<file path="src/rtl/key_operand_mult.sv">
// Keypad-driven two-operand entry followed by a WIDTH-cycle shift-add multiplier.
// Build option: define KEYMULT_SIGNED_EN for two's-complement operands and product.
module key_operand_mult #(
    parameter int WIDTH = 8
) (
    input  logic                 clk,
    input  logic                 clr_n,
    input  logic [3:0]           key_code,
    input  logic                 key_valid,
    input  logic                 clear_entry,
    output logic [WIDTH-1:0]     op_a,
    output logic [WIDTH-1:0]     op_b,
    output logic [2*WIDTH-1:0]   product,
    output logic [2:0]           digit_cnt,
    output logic                 busy,
    output logic                 prod_valid,
    output logic                 overrun
);
    localparam int DIGITS = WIDTH / 4;
    localparam int IW     = $clog2(WIDTH);

    localparam logic [2:0] S_IDLE    = 3'd0;
    localparam logic [2:0] S_ENTRY_A = 3'd1;
    localparam logic [2:0] S_ENTRY_B = 3'd2;
    localparam logic [2:0] S_BUSY    = 3'd3;
    localparam logic [2:0] S_DONE    = 3'd4;

    logic [2:0]         state_q,  state_d;
    logic [WIDTH-1:0]   op_a_q,   op_a_d;
    logic [WIDTH-1:0]   op_b_q,   op_b_d;
    logic [2*WIDTH-1:0] prod_q,   prod_d;
    logic [3:0]         cnt_q,    cnt_d;
    logic [2*WIDTH-1:0] acc_q,    acc_d;
    logic [2*WIDTH-1:0] mcand_q,  mcand_d;
    logic [WIDTH-1:0]   mplier_q, mplier_d;
    logic [IW-1:0]      iter_q,   iter_d;
    logic               pv_q,     pv_d;
    logic               ovr_q,    ovr_d;

    logic [WIDTH+3:0]   a_ext, b_ext;
    logic [3:0]         cnt_inc;
    logic [2*WIDTH-1:0] partial, acc_step;
    logic               last_iter;

    always_comb begin
        a_ext     = {op_a_q, key_code};
        b_ext     = {op_b_q, key_code};
        cnt_inc   = cnt_q + 4'd1;
        last_iter = (iter_q == IW'(WIDTH - 1));
        partial   = mplier_q[0] ? mcand_q : '0;
`ifdef KEYMULT_SIGNED_EN
        // The multiplier MSB carries negative weight in two's complement.
        acc_step  = last_iter ? (acc_q - partial) : (acc_q + partial);
`else
        acc_step  = acc_q + partial;
`endif

        state_d  = state_q;
        op_a_d   = op_a_q;
        op_b_d   = op_b_q;
        prod_d   = prod_q;
        cnt_d    = cnt_q;
        acc_d    = acc_q;
        mcand_d  = mcand_q;
        mplier_d = mplier_q;
        iter_d   = iter_q;
        pv_d     = 1'b0;
        ovr_d    = ovr_q;

        case (state_q)
            S_IDLE, S_DONE: begin
                // op_a is already zero in IDLE, so a fresh load equals the shift-in.
                if (key_valid) begin
                    op_a_d  = WIDTH'(key_code);
                    op_b_d  = '0;
                    ovr_d   = 1'b0;
                    cnt_d   = 4'd1;
                    state_d = (DIGITS == 1) ? S_ENTRY_B : S_ENTRY_A;
                end
            end
            S_ENTRY_A: begin
                if (key_valid) begin
                    op_a_d = a_ext[WIDTH-1:0];
                    cnt_d  = cnt_inc;
                    if (cnt_inc == 4'(DIGITS))
                        state_d = S_ENTRY_B;
                end
            end
            S_ENTRY_B: begin
                if (key_valid) begin
                    op_b_d = b_ext[WIDTH-1:0];
                    cnt_d  = cnt_inc;
                    if (cnt_inc == 4'(2 * DIGITS)) begin
                        state_d  = S_BUSY;
                        acc_d    = '0;
`ifdef KEYMULT_SIGNED_EN
                        mcand_d  = {{WIDTH{op_a_q[WIDTH-1]}}, op_a_q};
`else
                        mcand_d  = {{WIDTH{1'b0}}, op_a_q};
`endif
                        mplier_d = b_ext[WIDTH-1:0];
                        iter_d   = '0;
                    end
                end
            end
            S_BUSY: begin
                if (key_valid)
                    ovr_d = 1'b1;
                acc_d    = acc_step;
                mcand_d  = mcand_q << 1;
                mplier_d = mplier_q >> 1;
                iter_d   = iter_q + IW'(1);
                if (last_iter) begin
                    prod_d  = acc_step;
                    pv_d    = 1'b1;
                    state_d = S_DONE;
                end
            end
            default: state_d = S_IDLE;
        endcase

        if (clear_entry) begin
            state_d = S_IDLE;
            op_a_d  = '0;
            op_b_d  = '0;
            cnt_d   = '0;
            acc_d   = '0;
            ovr_d   = 1'b0;
            pv_d    = 1'b0;
        end
    end

    always_ff @(posedge clk or negedge clr_n) begin
        if (!clr_n) begin
            state_q  <= S_IDLE;
            op_a_q   <= '0;
            op_b_q   <= '0;
            prod_q   <= '0;
            cnt_q    <= '0;
            acc_q    <= '0;
            mcand_q  <= '0;
            mplier_q <= '0;
            iter_q   <= '0;
            pv_q     <= 1'b0;
            ovr_q    <= 1'b0;
        end else begin
            state_q  <= state_d;
            op_a_q   <= op_a_d;
            op_b_q   <= op_b_d;
            prod_q   <= prod_d;
            cnt_q    <= cnt_d;
            acc_q    <= acc_d;
            mcand_q  <= mcand_d;
            mplier_q <= mplier_d;
            iter_q   <= iter_d;
            pv_q     <= pv_d;
            ovr_q    <= ovr_d;
        end
    end

    // The 3-bit count saturates rather than wraps for the widest configuration.
    assign digit_cnt  = (cnt_q > 4'd7) ? 3'd7 : cnt_q[2:0];
    assign op_a       = op_a_q;
    assign op_b       = op_b_q;
    assign product    = prod_q;
    assign busy       = (state_q == S_BUSY);
    assign prod_valid = pv_q;
    assign overrun    = ovr_q;
endmodule
</file>
<file path="config.mk">
export PLATFORM = ihp-sg13g2
export DESIGN_NAME = key_operand_mult
export DESIGN_NICKNAME = d
export VERILOG_FILES = /design/src/rtl/key_operand_mult.sv
export SDC_FILE = /design/constraint.sdc
export NUM_CORES = 1
export LEC_CHECK = 0
export BUFFER_PORTS_ARGS = -buffer_cell sg13g2_buf_4
export CAP_MARGIN = 20
export CELL_PAD_IN_SITES_DETAIL_PLACEMENT = 1
export CELL_PAD_IN_SITES_GLOBAL_PLACEMENT = 1
export CORE_MARGIN = 20
export CORE_UTILIZATION = 30
export CTS_CLUSTER_SIZE = 8
export DETAILED_ROUTE_END_ITERATION = 12
export PLACE_DENSITY = 0.63
export SYNTH_ARGS = -nofsm -noshare
export SYNTH_HDL_FRONTEND = slang
export SYNTH_SLANG_ARGS = --single-unit
</file>
<file path="constraint.sdc">
create_clock -name clk -period 1.95 [get_ports clk]
set_input_delay 0.39 -clock clk [delete_from_list [all_inputs] [get_ports clk]]
set_output_delay 0.39 -clock clk [all_outputs]
set_load 0.01 [all_outputs]
</file>
# [After elaboration in Yosys (flattened, before gate mapping)]
# Index checks and enable logic that the tools add are counted.
[word_totals] input_bits=8 out_inout_bits=38 register_bits=84 wordCells=91
[op_classes] eq_ne=17 n_reduce_logical=17 n_lt_le_gt_ge=1 n_mux=42 n_addsub=3
[op_table] operator="$mux 16" count=6
[op_table] operator="$mux 8" count=8
[op_table] operator="$pmux 16 s2" count=2
[op_table] operator="$pmux 8 s2" count=3
[op_table] operator="$mux 3" count=10
[op_table] operator="$ne 3x3->1 const B" count=6
[op_table] operator="$reduce_and 3->1" count=6
[op_table] operator="$add 16x16->16" count=1
[op_table] operator="$reduce_bool 3->1" count=5
[op_table] operator="$mux 4" count=3
[op_table] operator="$pmux 3 s4" count=1
[op_table] operator="$pmux 4 s2" count=1
[op_table] operator="$eq 3x2->1 const B" count=2
[op_table] operator="$eq 3x3->1 const B" count=2
[op_table] operator="$mux 1" count=6
[op_table] operator="$pmux 3 s2" count=1
[op_table] operator="$reduce_and 6->1" count=1
[op_table] operator="$add 4x1->4 const B" count=1
[op_table] operator="$eq 4x2->1 const B" count=1
[op_table] operator="$eq 4x3->1 const B" count=1
[op_table] operator="$gt 4x3->1 const B" count=1
[op_table] operator="$ne 2x2->1 const B" count=2
[op_table] operator="$reduce_or 2->1" count=2
[op_table] operator="$add 3x1->3 const B" count=1
[op_table] operator="7 further kinds" count=7

# [Longest topological paths before layout]
# Gate-level depths: netlist of the first run.
[depth] depth_word=6 ltp_mapped=13 ltp_nobuf=10

# [Worst setup path after synthesis of the first run]
# Ideal clock, no wire load.
[synth_path] path_type="register to register" from="register mcand_q[2]" to="register acc_q[15]" setup_slack_ns=0.028 path_buffers=2 period_less_slack_ns=1.922 path_stages_with_launch=13 t_arrival_ns=1.795 setup_ns=0.127 required_time_ns=1.823 cell_sequence="dfrbpq_1 -> buf_2 -> a221oi_1 -> nor4_1 -> a21o_1 -> buf_4 -> a221oi_1 -> nor4_1 -> or4_1 -> a221oi_1 -> mux2_2 -> or3_1 -> a22oi_1"
[synth_between] elab_chain_cells=4
[synth_lines] item="start: declaration" line_no="34" source="logic [2*WIDTH-1:0] mcand_q, mcand_d;"
[synth_lines] item="start signal: assignment" line_no="153" source="mcand_q <= mcand_d;"
[synth_lines] item="$mux 16" line_no="50" source="partial = mplier_q[0] ? mcand_q : '0;"
[synth_lines] item="$add 16x16->16" line_no="55" source="acc_step = acc_q + partial;"
[synth_lines] item="$pmux 16 s2" line_no="70" source="case (state_q)"
[synth_lines] item="$mux 16" line_no="122" source="if (clear_entry) begin"
[synth_lines] item="end signal: assignment" line_no="140" source="acc_q <= '0;"
[synth_lines] item="end signal: assignment" line_no="152" source="acc_q <= acc_d;"
[synth_lines] item="end: declaration" line_no="33" source="logic [2*WIDTH-1:0] acc_q, acc_d;"
# No other way between the ends.
# A chain may end at the register's enable or synchronous reset.

# [Worst setup path after layout of the first run]
[layout_path] from="register acc_q[4]" to="register prod_q[15], in the netlist product[15]"
[layout_between] elab_chain_cells=1
[layout_lines] item="$add 16x16->16" line_no="55"
[layout_lines] item="end signal: assignment" line_no="150" source="prod_q <= prod_d;"
[layout_lines] item="end: declaration" line_no="31" source="logic [2*WIDTH-1:0] prod_q, prod_d;"
# No other way between the ends.

==> impl_results.md, run 1 <==
- Status: finished with violations
- Failing checks: fanout limit, setup timing
- Area added between synthesis and finish: 20.1%
- Worst-path clk slew: around 30 ps
- Pint: roughly 4.3 mW
- Comb power frac: between 10% and 20%
- First-pass GRT wire length: around 30 mm
- Synth top area share: a little under half
- CTS sink cnt: 84
- WL Metal4: 268 um
- Synth Warn #: 1
- FF+latch count, synth: 84
- Placer Congestion: 0.498
- Measured slew at the worst slew-check pin: a little over 500 ps
- Worst hold path type: in -> reg
- Die Ht: around 210 um
- Period minus WS final: approximately 2000 ps
- Max_cap viols: 0
- Ports: 46
- Longest Clk Path Bufs: 2
- CTS tree: built
- CP arrival: about 2200 ps
- Initial DRC count: slightly above 200
- Root Buffer: buf_8
- Total global-route track usage: 5.78%
- Placed cell count: about 650
- Pin count of the biggest net entering global routing: 17
- Post-synthesis cell count: ~570
- Drc violations: 0
- Final global-route overflow total: 0
- Row count: 44
- Slew headroom: 79.5%
- DRT Pass-1 Iters: 4
- Largest cells by area after synthesis: dfrbpq_1 47%, o21ai_1 7.9%, nand2_1 6.1%, a21oi_1 4.7%, nor2_1 3.7%
- Clock share of power: about a third
- R2r setup slk: -80 ps
- Flop pwr share: roughly 52%
- ANT cells: 0
- Final cell count without fillers: ~700
- Crit path launch type: flop
- Setup crit end kind: flop
- CTS hold repair buffers: 0
- VDD IR max: about 0.010 V
- Per-cell routed wire length: approximately 27 um
- Worst Skew: 6.81 ps
- RSZ-0062 raised after global routing: true
- Pins over their fanout limit: 1
- Initial Utilization: between 30% and 40%
- Vias in the first global route: about 4600
- Sequential-to-total area share from yosys stat: between 40% and 50%
- Antenna violations before repair: 0
- Die area: 44400 um^2
- Die X-Extent: ~210 um
- Vias: approximately 4300
- Post-Syn Nets: 582
- Leak: between 1000 and 1500 nW
- Tap Count: 0
- Net load switching power: approximately 1.2 mW
- Post-route ant nets: 0
- R2R Path End: product[15]
- Via-per-instance ratio: ~6.1
- Register area: a little over 4000 um^2
- Worst R2R Start: acc_q[4]
- Switching share of power: 22.1%
- DPL Wire Length: around 14 mm
- Fmax: approximately 490 MHz
- H-tree levels: 4
- WL Metal3: 8.16 mm
- Metal2 wire length: roughly 10 mm
- CTS Buf Count: 17
- Final Setup Violations: 5
- Worst hold path depth: 2
- Pwr Density: between 500 and 600 nW/um^2
- CP required: between 2000 and 2500 ps
- Final Hold Viols: 0
- Final Slew Violations: 0
- Hold endpoint: state_q[2]
- Crit Path Max Fanout: 5
- Synth area leader: dfrbpq_1
- R2R cell count: 15
- Final wirelength: 18.7 mm
- Port Buffers: 45
- Mapped cell area: around 8700 um^2
- Post-Place Worst Slack: -81.0 ps
- Filler cell count: slightly above 2000
- Uppermost layer routed: Metal4
- Share of layout cells above drive strength 1: 14.0%
- Mean Syn Cell Area: around 15 um^2
- Area of the multi-input gates: 3900 um^2
- CP Class: reg -> reg
- Layout Nets: approximately 700
- Worst skew pair latency: 300 ps
- Distinct cells, synth: 35
- PnR worst setup slack: -75.4 ps
- Final Cycle Share: 104%
- Total negative setup slack: -207 ps
- Placeable core area: between 20000 and 30000 um^2
- Min-delay src: clear_entry
-- flip-flops by register name, summed over array words and instances (netlist names), 4 cells and up --
name,count
op_b,8
mcand_q,16
acc_q,16
product,16
mplier_q,8
op_a,8
cnt_q,4
-- cells in the final DEF (no fill, tap or decap), types with 10 or more instances in the layout --
cell type,n
buf_2,10
dfrbpq_1,78
o21ai_1,76
buf_1,93
nand2b_1,10
nand2_1,73
inv_1,48
a21oi_1,42
xor2_1,12
a22oi_1,28
and2_1,20
nand3_1,14
buf_16,16
nor2_1,45
buf_4,46
xnor2_1,20
-- worst max-delay path, stage by stage (launching register included) --
cell and delay (ps):
dfrbpq_2 210, o21ai_1 70, a221oi_1 150, buf_2 130
and4_1 170, a221oi_1 90, buf_2 130, buf_2 90
nor4_2 160, buf_2 120, o21ai_1 60, o21ai_1 60
mux2_2 220, buf_1 70, or4_1 150, nand3_1 40
-- how the worst max path moves through the flow --
| stage | startpoint | endpoint | depth (start not counted) |
|---|---|---|---|
| floorplan | mcand_q[2] | acc_q[15] | 12 |
| global placement | acc_q[2] | product[15] | 10 |
| detailed placement | acc_q[4] | acc_q[15] | 10 |
| CTS | acc_q[4] | acc_q[15] | 12 |
| global route | acc_q[4] | acc_q[15] | 14 |
| finish | acc_q[4] | product[15] | 15 |
-- metrics by stage --
stage               hold WS (ps)  total power, mW  instance area [um^2]  util (%)
floorplan                    270             3.45                  8740         -
global placement             275             3.66                  9460      33.4
detailed placement           280             3.70                  9460      33.4
CTS                          237             5.56                 10400      36.6
global route                 237             5.76                 10500      37.0
finish                       254             5.53                 10500      37.0
-- per-layer routing --
layer | up-vias | GRT usage, %
Metal2 | 1972 | 14.5
Metal1 | 2246 | -
Metal5 | - | 0
Metal4 | 0 | 0
Metal3 | 49 | 9.20
-- power groups by stage --
stage          combinational, mW  clock [mW]  sequential (mW)
6_report                   0.854        1.81             2.86
4_1_cts                    0.837        1.86             2.86
3_3_place_gp               0.796           0             2.86
2_1_floorplan              0.637           0             2.82
3_5_place_dp               0.820           0             2.88
5_1_grt                    0.954        1.92             2.89
-- area by class of cell --
cell class                 count  area share (%)
multi-input combinational    399            37.1
clock buffer                  17            7.14
timing repair buffer         149            13.7
sequential                    84            39.3
inverter                      40            2.14
clock inverter                12           0.622
-- cell families (layout without fill, tap and decap cells) --
family          Yosys count  in the layout  share of synthesized area, %
simple gates            202            202                          19.7
compound gates          159            159                          17.6
buf+inv                  91            218                          9.01
flops                    84             84                          47.1
xor+xnor                 32             32                          5.31
mux                       6              6                          1.29
-- synth_stat cells --
cell	number
nand4_1	2
nor4_1	7
buf_8	2
xor2_1	12
nand2b_1	10
or3_1	1
buf_2	9
dfrbpq_1	84
nor4_2	2
nand3b_1	3
mux2_1	4
or2_1	6
inv_1	36
a21oi_1	45
nor2_1	45
and4_1	3
nor3_1	4
a221oi_1	7
or4_1	2
a22oi_1	28
and2_1	20
a21o_1	3
nand2_1	73
buf_1	33
buf_16	3
nand2_2	2
and3_1	4
xnor2_1	20
mux2_2	2
o21ai_1	76
buf_4	4
inv_2	4
nor2b_1	3
or2_2	1
nand3_1	14
-- timing repair --
item,in CTS,in global routing
setup buffers,7,12
pin swaps,15,24
gates resized for setup,9,9
endpoints found under the setup margin,4,11
Note: power is estimated with default switching activity, not from simulation.
==> run 2: changes to the inputs <==
RECOVER_POWER = 25   (was default)
==> impl_results.md, run 2 (synthesis results as in run 1) <==
- Die area: 44400 um^2 (unchanged)
- DP Area: 9460 um^2 (unchanged)
- Worst skew pair latency: 300 ps (about the same)
- Layout Nets: 699 (unchanged)
- Worst hold path type: in -> reg (unchanged)
- Area added between synthesis and finish: 20.0% (was 20.1%)
- Final Setup Violations: 5 (unchanged)
- Flop pwr share: 51.8% (about the same)
- Setup crit end kind: flop (unchanged)
- WL Metal3: 8.15 mm (was 8.16 mm)
- PnR worst setup slack: -75.4 ps (unchanged)
- Final cell count without fillers: 701 (unchanged)
- Die Ht: 211 um (unchanged)
- Final Slew Violations: 0 (unchanged)
- Status: finished with violations (unchanged)
- Min Hold Slack: 254 ps (unchanged)
- Failing checks: fanout limit, setup timing (unchanged)
- Share of layout cells above drive strength 1: 13.8% (was 14.0%)
- Measured slew at the worst slew-check pin: 513 ps (unchanged)
- Most common cell after layout, fill and taps aside: buf_1 (unchanged)
- CTS tree: built (unchanged)
- Pwr Density: 527 nW/um^2 (about the same)
- Antenna violations before repair: 0 (unchanged)
- Slew headroom: 79.5% (unchanged)
- CTS Buf Count: 17 (unchanged)
- WL Metal4: 268 um (unchanged)
- Final Cycle Share: 104% (unchanged)
- CTS sink cnt: 84 (unchanged)
- CP arrival: 2200 ps (about the same)
- First-pass GRT wire length: 29.9 mm (unchanged)
- Vias: 4267 (unchanged)
- Final global-route overflow total: 0 (unchanged)
- Via-per-instance ratio: 6.09 (unchanged)
- Net load switching power: 1.22 mW (unchanged)
- DRT Pass-1 Iters: 4 (unchanged)
- Most frequent cells in the layout: 94 x buf_1, 78 x dfrbpq_1, 76 x o21ai_1, 73 x nand2_1, 48 x inv_1 (was 93 x buf_1, 78 x dfrbpq_1, 76 x o21ai_1, 73 x nand2_1, 48 x inv_1)
- Crit path launch type: flop (unchanged)
- Post-Place Worst Slack: -81.0 ps (unchanged)
- DPL Wire Length: 14.5 mm (unchanged)
- Ports: 46 (unchanged)
- Pins over their fanout limit: 1 (unchanged)
- H-tree levels: 4 (unchanged)
- Worst Skew: 6.81 ps (unchanged)
- Comb power frac: 15.4% (about the same)
- Longest Clk Path Bufs: 2 (unchanged)
- CP required: 2130 ps (about the same)
- RSZ-0062 raised after global routing: true (unchanged)
- VDD IR max: 0.0102 V (about the same)
- Vias in the first global route: 4579 (unchanged)
- Fmax: 494 MHz (unchanged)
- Final wirelength: 18.7 mm (unchanged)
- Row count: 44 (unchanged)
- Die X-Extent: 211 um (unchanged)
- Total global-route track usage: 5.78% (unchanged)
- Period minus WS final: 2030 ps (unchanged)
- Initial DRC count: 205 (unchanged)
- Initial Utilization: 30.9% (unchanged)
- Final Hold Viols: 0 (unchanged)
- Leak: 1110 nW (about the same)
- Root Buffer: buf_8 (unchanged)
- Per-cell routed wire length: 26.7 um (unchanged)
- Pin count of the biggest net entering global routing: 17 (unchanged)
- Max_cap viols: 0 (unchanged)
- Port Buffers: 45 (unchanged)
- ANT cells: 0 (unchanged)
- Clock share of power: 32.8% (about the same)
- CP Class: reg -> reg (unchanged)
- Placed cell count: 653 (unchanged)
- Switching share of power: 22.1% (about the same)
- Tap Count: 0 (unchanged)
- Metal2 wire length: 10.3 mm (about the same)
- Placer Congestion: 0.498 (unchanged)
- Placeable core area: 28300 um^2 (unchanged)
- Drc violations: 0 (unchanged)
- Crit Path Max Fanout: 5 (unchanged)
- Worst-path clk slew: 30 ps (about the same)
- R2r setup slk: -80 ps (about the same)
- Post-route ant nets: 0 (unchanged)
- Final Cell Area: 10500 um^2 (about the same)
- Pint: 4.31 mW (about the same)
==> run 2: cell types whose count changed in the layout (fill, tap and decap cells not counted) <==
cell,change
buf_4,-1
buf_1,+1
==> run 2: final timing paths <==
check                            start     endpoint  cells after the start
min reg2reg                 product[9]   product[9]                      2
max                           acc_q[4]  product[15]                     15
min in group asynchronous        clr_n      op_a[1]                      2
max reg2reg                   acc_q[4]  product[15]                     15
max in group asynchronous        clr_n   mcand_q[5]                      3
min                        clear_entry   state_q[2]                      2
==> run 2: cell type report <==
| cell class | count | area, um^2 |
|---|---|---|
| Clock buffer | 17 | 749 |
| Clock inverter | 12 | 65.3 |
| Multi-Input combinational cell | 399 | 3900 |
| Inverter | 40 | 225 |
| Sequential cell | 84 | 4130 |
| Timing Repair Buffer | 149 | 1430 |
| Fill cell | 2038 | 17900 |
==> run 2: power by group through the flow <==
stage / combinational [mW] / sequential, mW / clock, mW
after floorplan: 0.637 / 2.82 / 0
after global placement: 0.796 / 2.86 / 0
after detailed placement: 0.820 / 2.88 / 0
after CTS: 0.837 / 2.86 / 1.86
after global routing: 0.953 / 2.89 / 1.92
final: 0.853 / 2.86 / 1.81
==> run 2: worst max-delay path, stage by stage (launching register included) <==
cell	delay, ps
dfrbpq_2	210
o21ai_1	70
a221oi_1	150
buf_2	130
and4_1	170
a221oi_1	90
buf_2	130
buf_2	90
nor4_2	160
buf_2	120
o21ai_1	60
o21ai_1	60
mux2_2	220
buf_1	70
or4_1	150
nand3_1	40
==> run 2: metal layers <==
layer	share of wire [%]	track usage (%)	vias to the layer above
Metal1	-	-	2246
Metal2	55	14.5	1972
Metal3	44	9.20	49
Metal4	1.4	0	0
Metal5	0	0	-
==> run 2: stage by stage <==
step           utilization [%]  TNS [ps]  power [mW]
3_5_place_dp              33.4      -144        3.70
4_1_cts                   36.6      -111        5.56
2_1_floorplan                -         0        3.45
6_report                  37.0      -207        5.53
5_1_grt                   37.0     -1240        5.76
3_3_place_gp              33.4         0        3.66
==> run 2: repair_timing <==
action | 4_1_cts | 5_1_grt
endpoints found under the setup margin | 4 | 11
setup buffers | 7 | 12
hold buffers | 0 | 0
hold endpoints to repair | 0 | 0
pin swaps | 15 | 24
gates resized for setup | 9 | 9
==> run 3: changes to the inputs <==
BUFFER_PORTS_ARGS = -buffer_cell sg13g2_buf_2   (was -buffer_cell sg13g2_buf_4)
==> impl_results.md, run 3 (synthesis results as in run 1) <==
- Post-Place Worst Slack: -110 ps (was -81.0 ps)
- Critical path endpoint: acc_q[15] (was product[15])
- Worst-path clk slew: 30 ps (about the same)
- Final Cell Area: 10300 um^2 (was 10500 um^2)
- CTS Buf Count: 17 (unchanged)
- Fmax: 485 MHz (was 494 MHz)
- Min-delay src: clear_entry (unchanged)
- Port Buffers: 45 (unchanged)
- Via-per-instance ratio: 6.16 (was 6.09)
- Row count: 44 (unchanged)
- Most common cell after layout, fill and taps aside: buf_1 (unchanged)
- Max_cap viols: 0 (unchanged)
- Vias: 4333 (was 4267)
- CP required: 2120 ps (was 2130 ps)
- PnR worst setup slack: -113 ps (was -75.4 ps)
- Area of the multi-input gates: 3910 um^2 (was 3900 um^2)
- Crit path launch type: flop (unchanged)
- Initial DRC count: 190 (was 205)
- Setup crit end kind: flop (unchanged)
- Register area: 4130 um^2 (about the same)
- Pins over their fanout limit: 1 (unchanged)
- CP arrival: 2240 ps (was 2200 ps)
- Most frequent cells in the layout: 100 x buf_1, 77 x dfrbpq_1, 76 x o21ai_1, 73 x nand2_1, 51 x buf_2 (was 94 x buf_1, 78 x dfrbpq_1, 76 x o21ai_1, 73 x nand2_1, 48 x inv_1)
- Longest Clk Path Bufs: 2 (unchanged)
- Root Buffer: buf_8 (unchanged)
- ANT cells: 0 (unchanged)
- RSZ-0062 raised after global routing: true (unchanged)
- Period minus WS final: 2060 ps (was 2030 ps)
- Pin count of the biggest net entering global routing: 17 (unchanged)
- Power consumption: 5.51 mW (was 5.53 mW)
- Area added between synthesis and finish: 17.4% (was 20.0%)
- Post-route ant nets: 0 (unchanged)
- DP Area: 9240 um^2 (was 9460 um^2)
- Total global-route track usage: 5.92% (was 5.78%)
- Final Hold Viols: 0 (unchanged)
- Layout Nets: 701 (was 699)
- Final global-route overflow total: 0 (unchanged)
- Worst R2R Start: acc_q[4] (unchanged)
- H-tree levels: 4 (unchanged)
- Final Cycle Share: 106% (was 104%)
- Worst Skew: 4.46 ps (was 6.81 ps)
- Slew headroom: 80.9% (was 79.5%)
- CP Class: reg -> reg (unchanged)
- Vias in the first global route: 4458 (was 4579)
- Min Hold Slack: 274 ps (was 254 ps)
- Die X-Extent: 211 um (unchanged)
- Measured slew at the worst slew-check pin: 478 ps (was 513 ps)
- Antenna violations before repair: 0 (unchanged)
- Placeable core area: 28300 um^2 (unchanged)
- Crit Path Max Fanout: 4 (was 5)
- Initial Utilization: 30.9% (unchanged)
- Status: finished with violations (unchanged)
- R2r setup slk: -110 ps (was -80 ps)
- R2R cell count: 15 (unchanged)
- Drc violations: 0 (unchanged)
- Placer Congestion: 0.499 (was 0.498)
- CTS tree: built (unchanged)
- VDD IR max: 0.00458 V (was 0.0102 V)
- Worst skew pair latency: 300 ps (about the same)
- Ports: 46 (unchanged)
- Die Ht: 211 um (unchanged)
- Share of layout cells above drive strength 1: 13.5% (was 13.8%)
- Final wirelength: 19.4 mm (was 18.7 mm)
- Leak: 1110 nW (about the same)
- DRT Pass-1 Iters: 4 (unchanged)
- Pwr Density: 537 nW/um^2 (was 527 nW/um^2)
- Fin util: 36.2% (was 37.0%)
- Placed cell count: 657 (was 653)
- Final Setup Violations: 6 (was 5)
- Tap Count: 0 (unchanged)
- First-pass GRT wire length: 30.4 mm (was 29.9 mm)
- Final Slew Violations: 0 (unchanged)
- CTS sink cnt: 84 (unchanged)
- Filler cell count: 2071 (was 2038)
- R2R Path End: acc_q[15] (was product[15])
- Final cell count without fillers: 703 (was 701)
- Worst hold path type: in -> reg (unchanged)
- CP startpoint: acc_q[4] (unchanged)
- Per-cell routed wire length: 27.5 um (was 26.7 um)
- Total negative setup slack: -316 ps (was -207 ps)
- Failing checks: fanout limit, setup timing (unchanged)
- DPL Wire Length: 14.6 mm (was 14.5 mm)
- Die area: 44400 um^2 (unchanged)
==> run 3: cell type report <==
type	count	share of cell area, %
timing repair buffer	151	11.6
clock inverter	12	0.636
sequential	84	40.2
inverter	40	2.23
clock buffer	17	7.30
multi-input combinational	399	38.1
==> run 3: how the worst min path moves through the flow <==
stage | slack, ps | cells after the start | endpoint
global placement | 270 | 2 | product[6]
finish | 270 | 2 | state_q[0]
CTS | 260 | 2 | state_q[0]
detailed placement | 280 | 2 | product[9]
floorplan | 270 | 1 | iter_q[1]
global route | 260 | 2 | state_q[0]
==> run 3: power breakdown <==
group | total [mW] | switching (mW) | internal (mW)
Combinational | 0.820 | 0.506 | 0.314
Sequential | 2.86 | 0.144 | 2.72
Clock | 1.83 | 0.586 | 1.25
==> run 3: routing by layer <==
metal,routed length (um),track usage [%]
Metal3,8100,8.88
Metal5,0,0
Metal4,390,0.0796
Metal2,10900,15.5
==> run 3: critical path: stages, from the launching register on <==
cell and delay (ps):
dfrbpq_2 200, buf_1 90, nand2_2 50, a221oi_1 140
buf_2 120, and4_1 160, a221oi_1 100, buf_2 120
buf_1 70, nor4_2 160, buf_2 130, o21ai_1 60
o21ai_1 80, mux2_2 230, or3_1 160, a22oi_1 80
==> run 3: timing repair <==
| item | 4_1_cts | 5_1_grt |
|---|---|---|
| setup buffers | 8 | 10 |
| setup endpoints to repair | 6 | 12 |
| pin swaps | 9 | 24 |
| resized for setup | 11 | 9 |
| hold buffers | 0 | 0 |
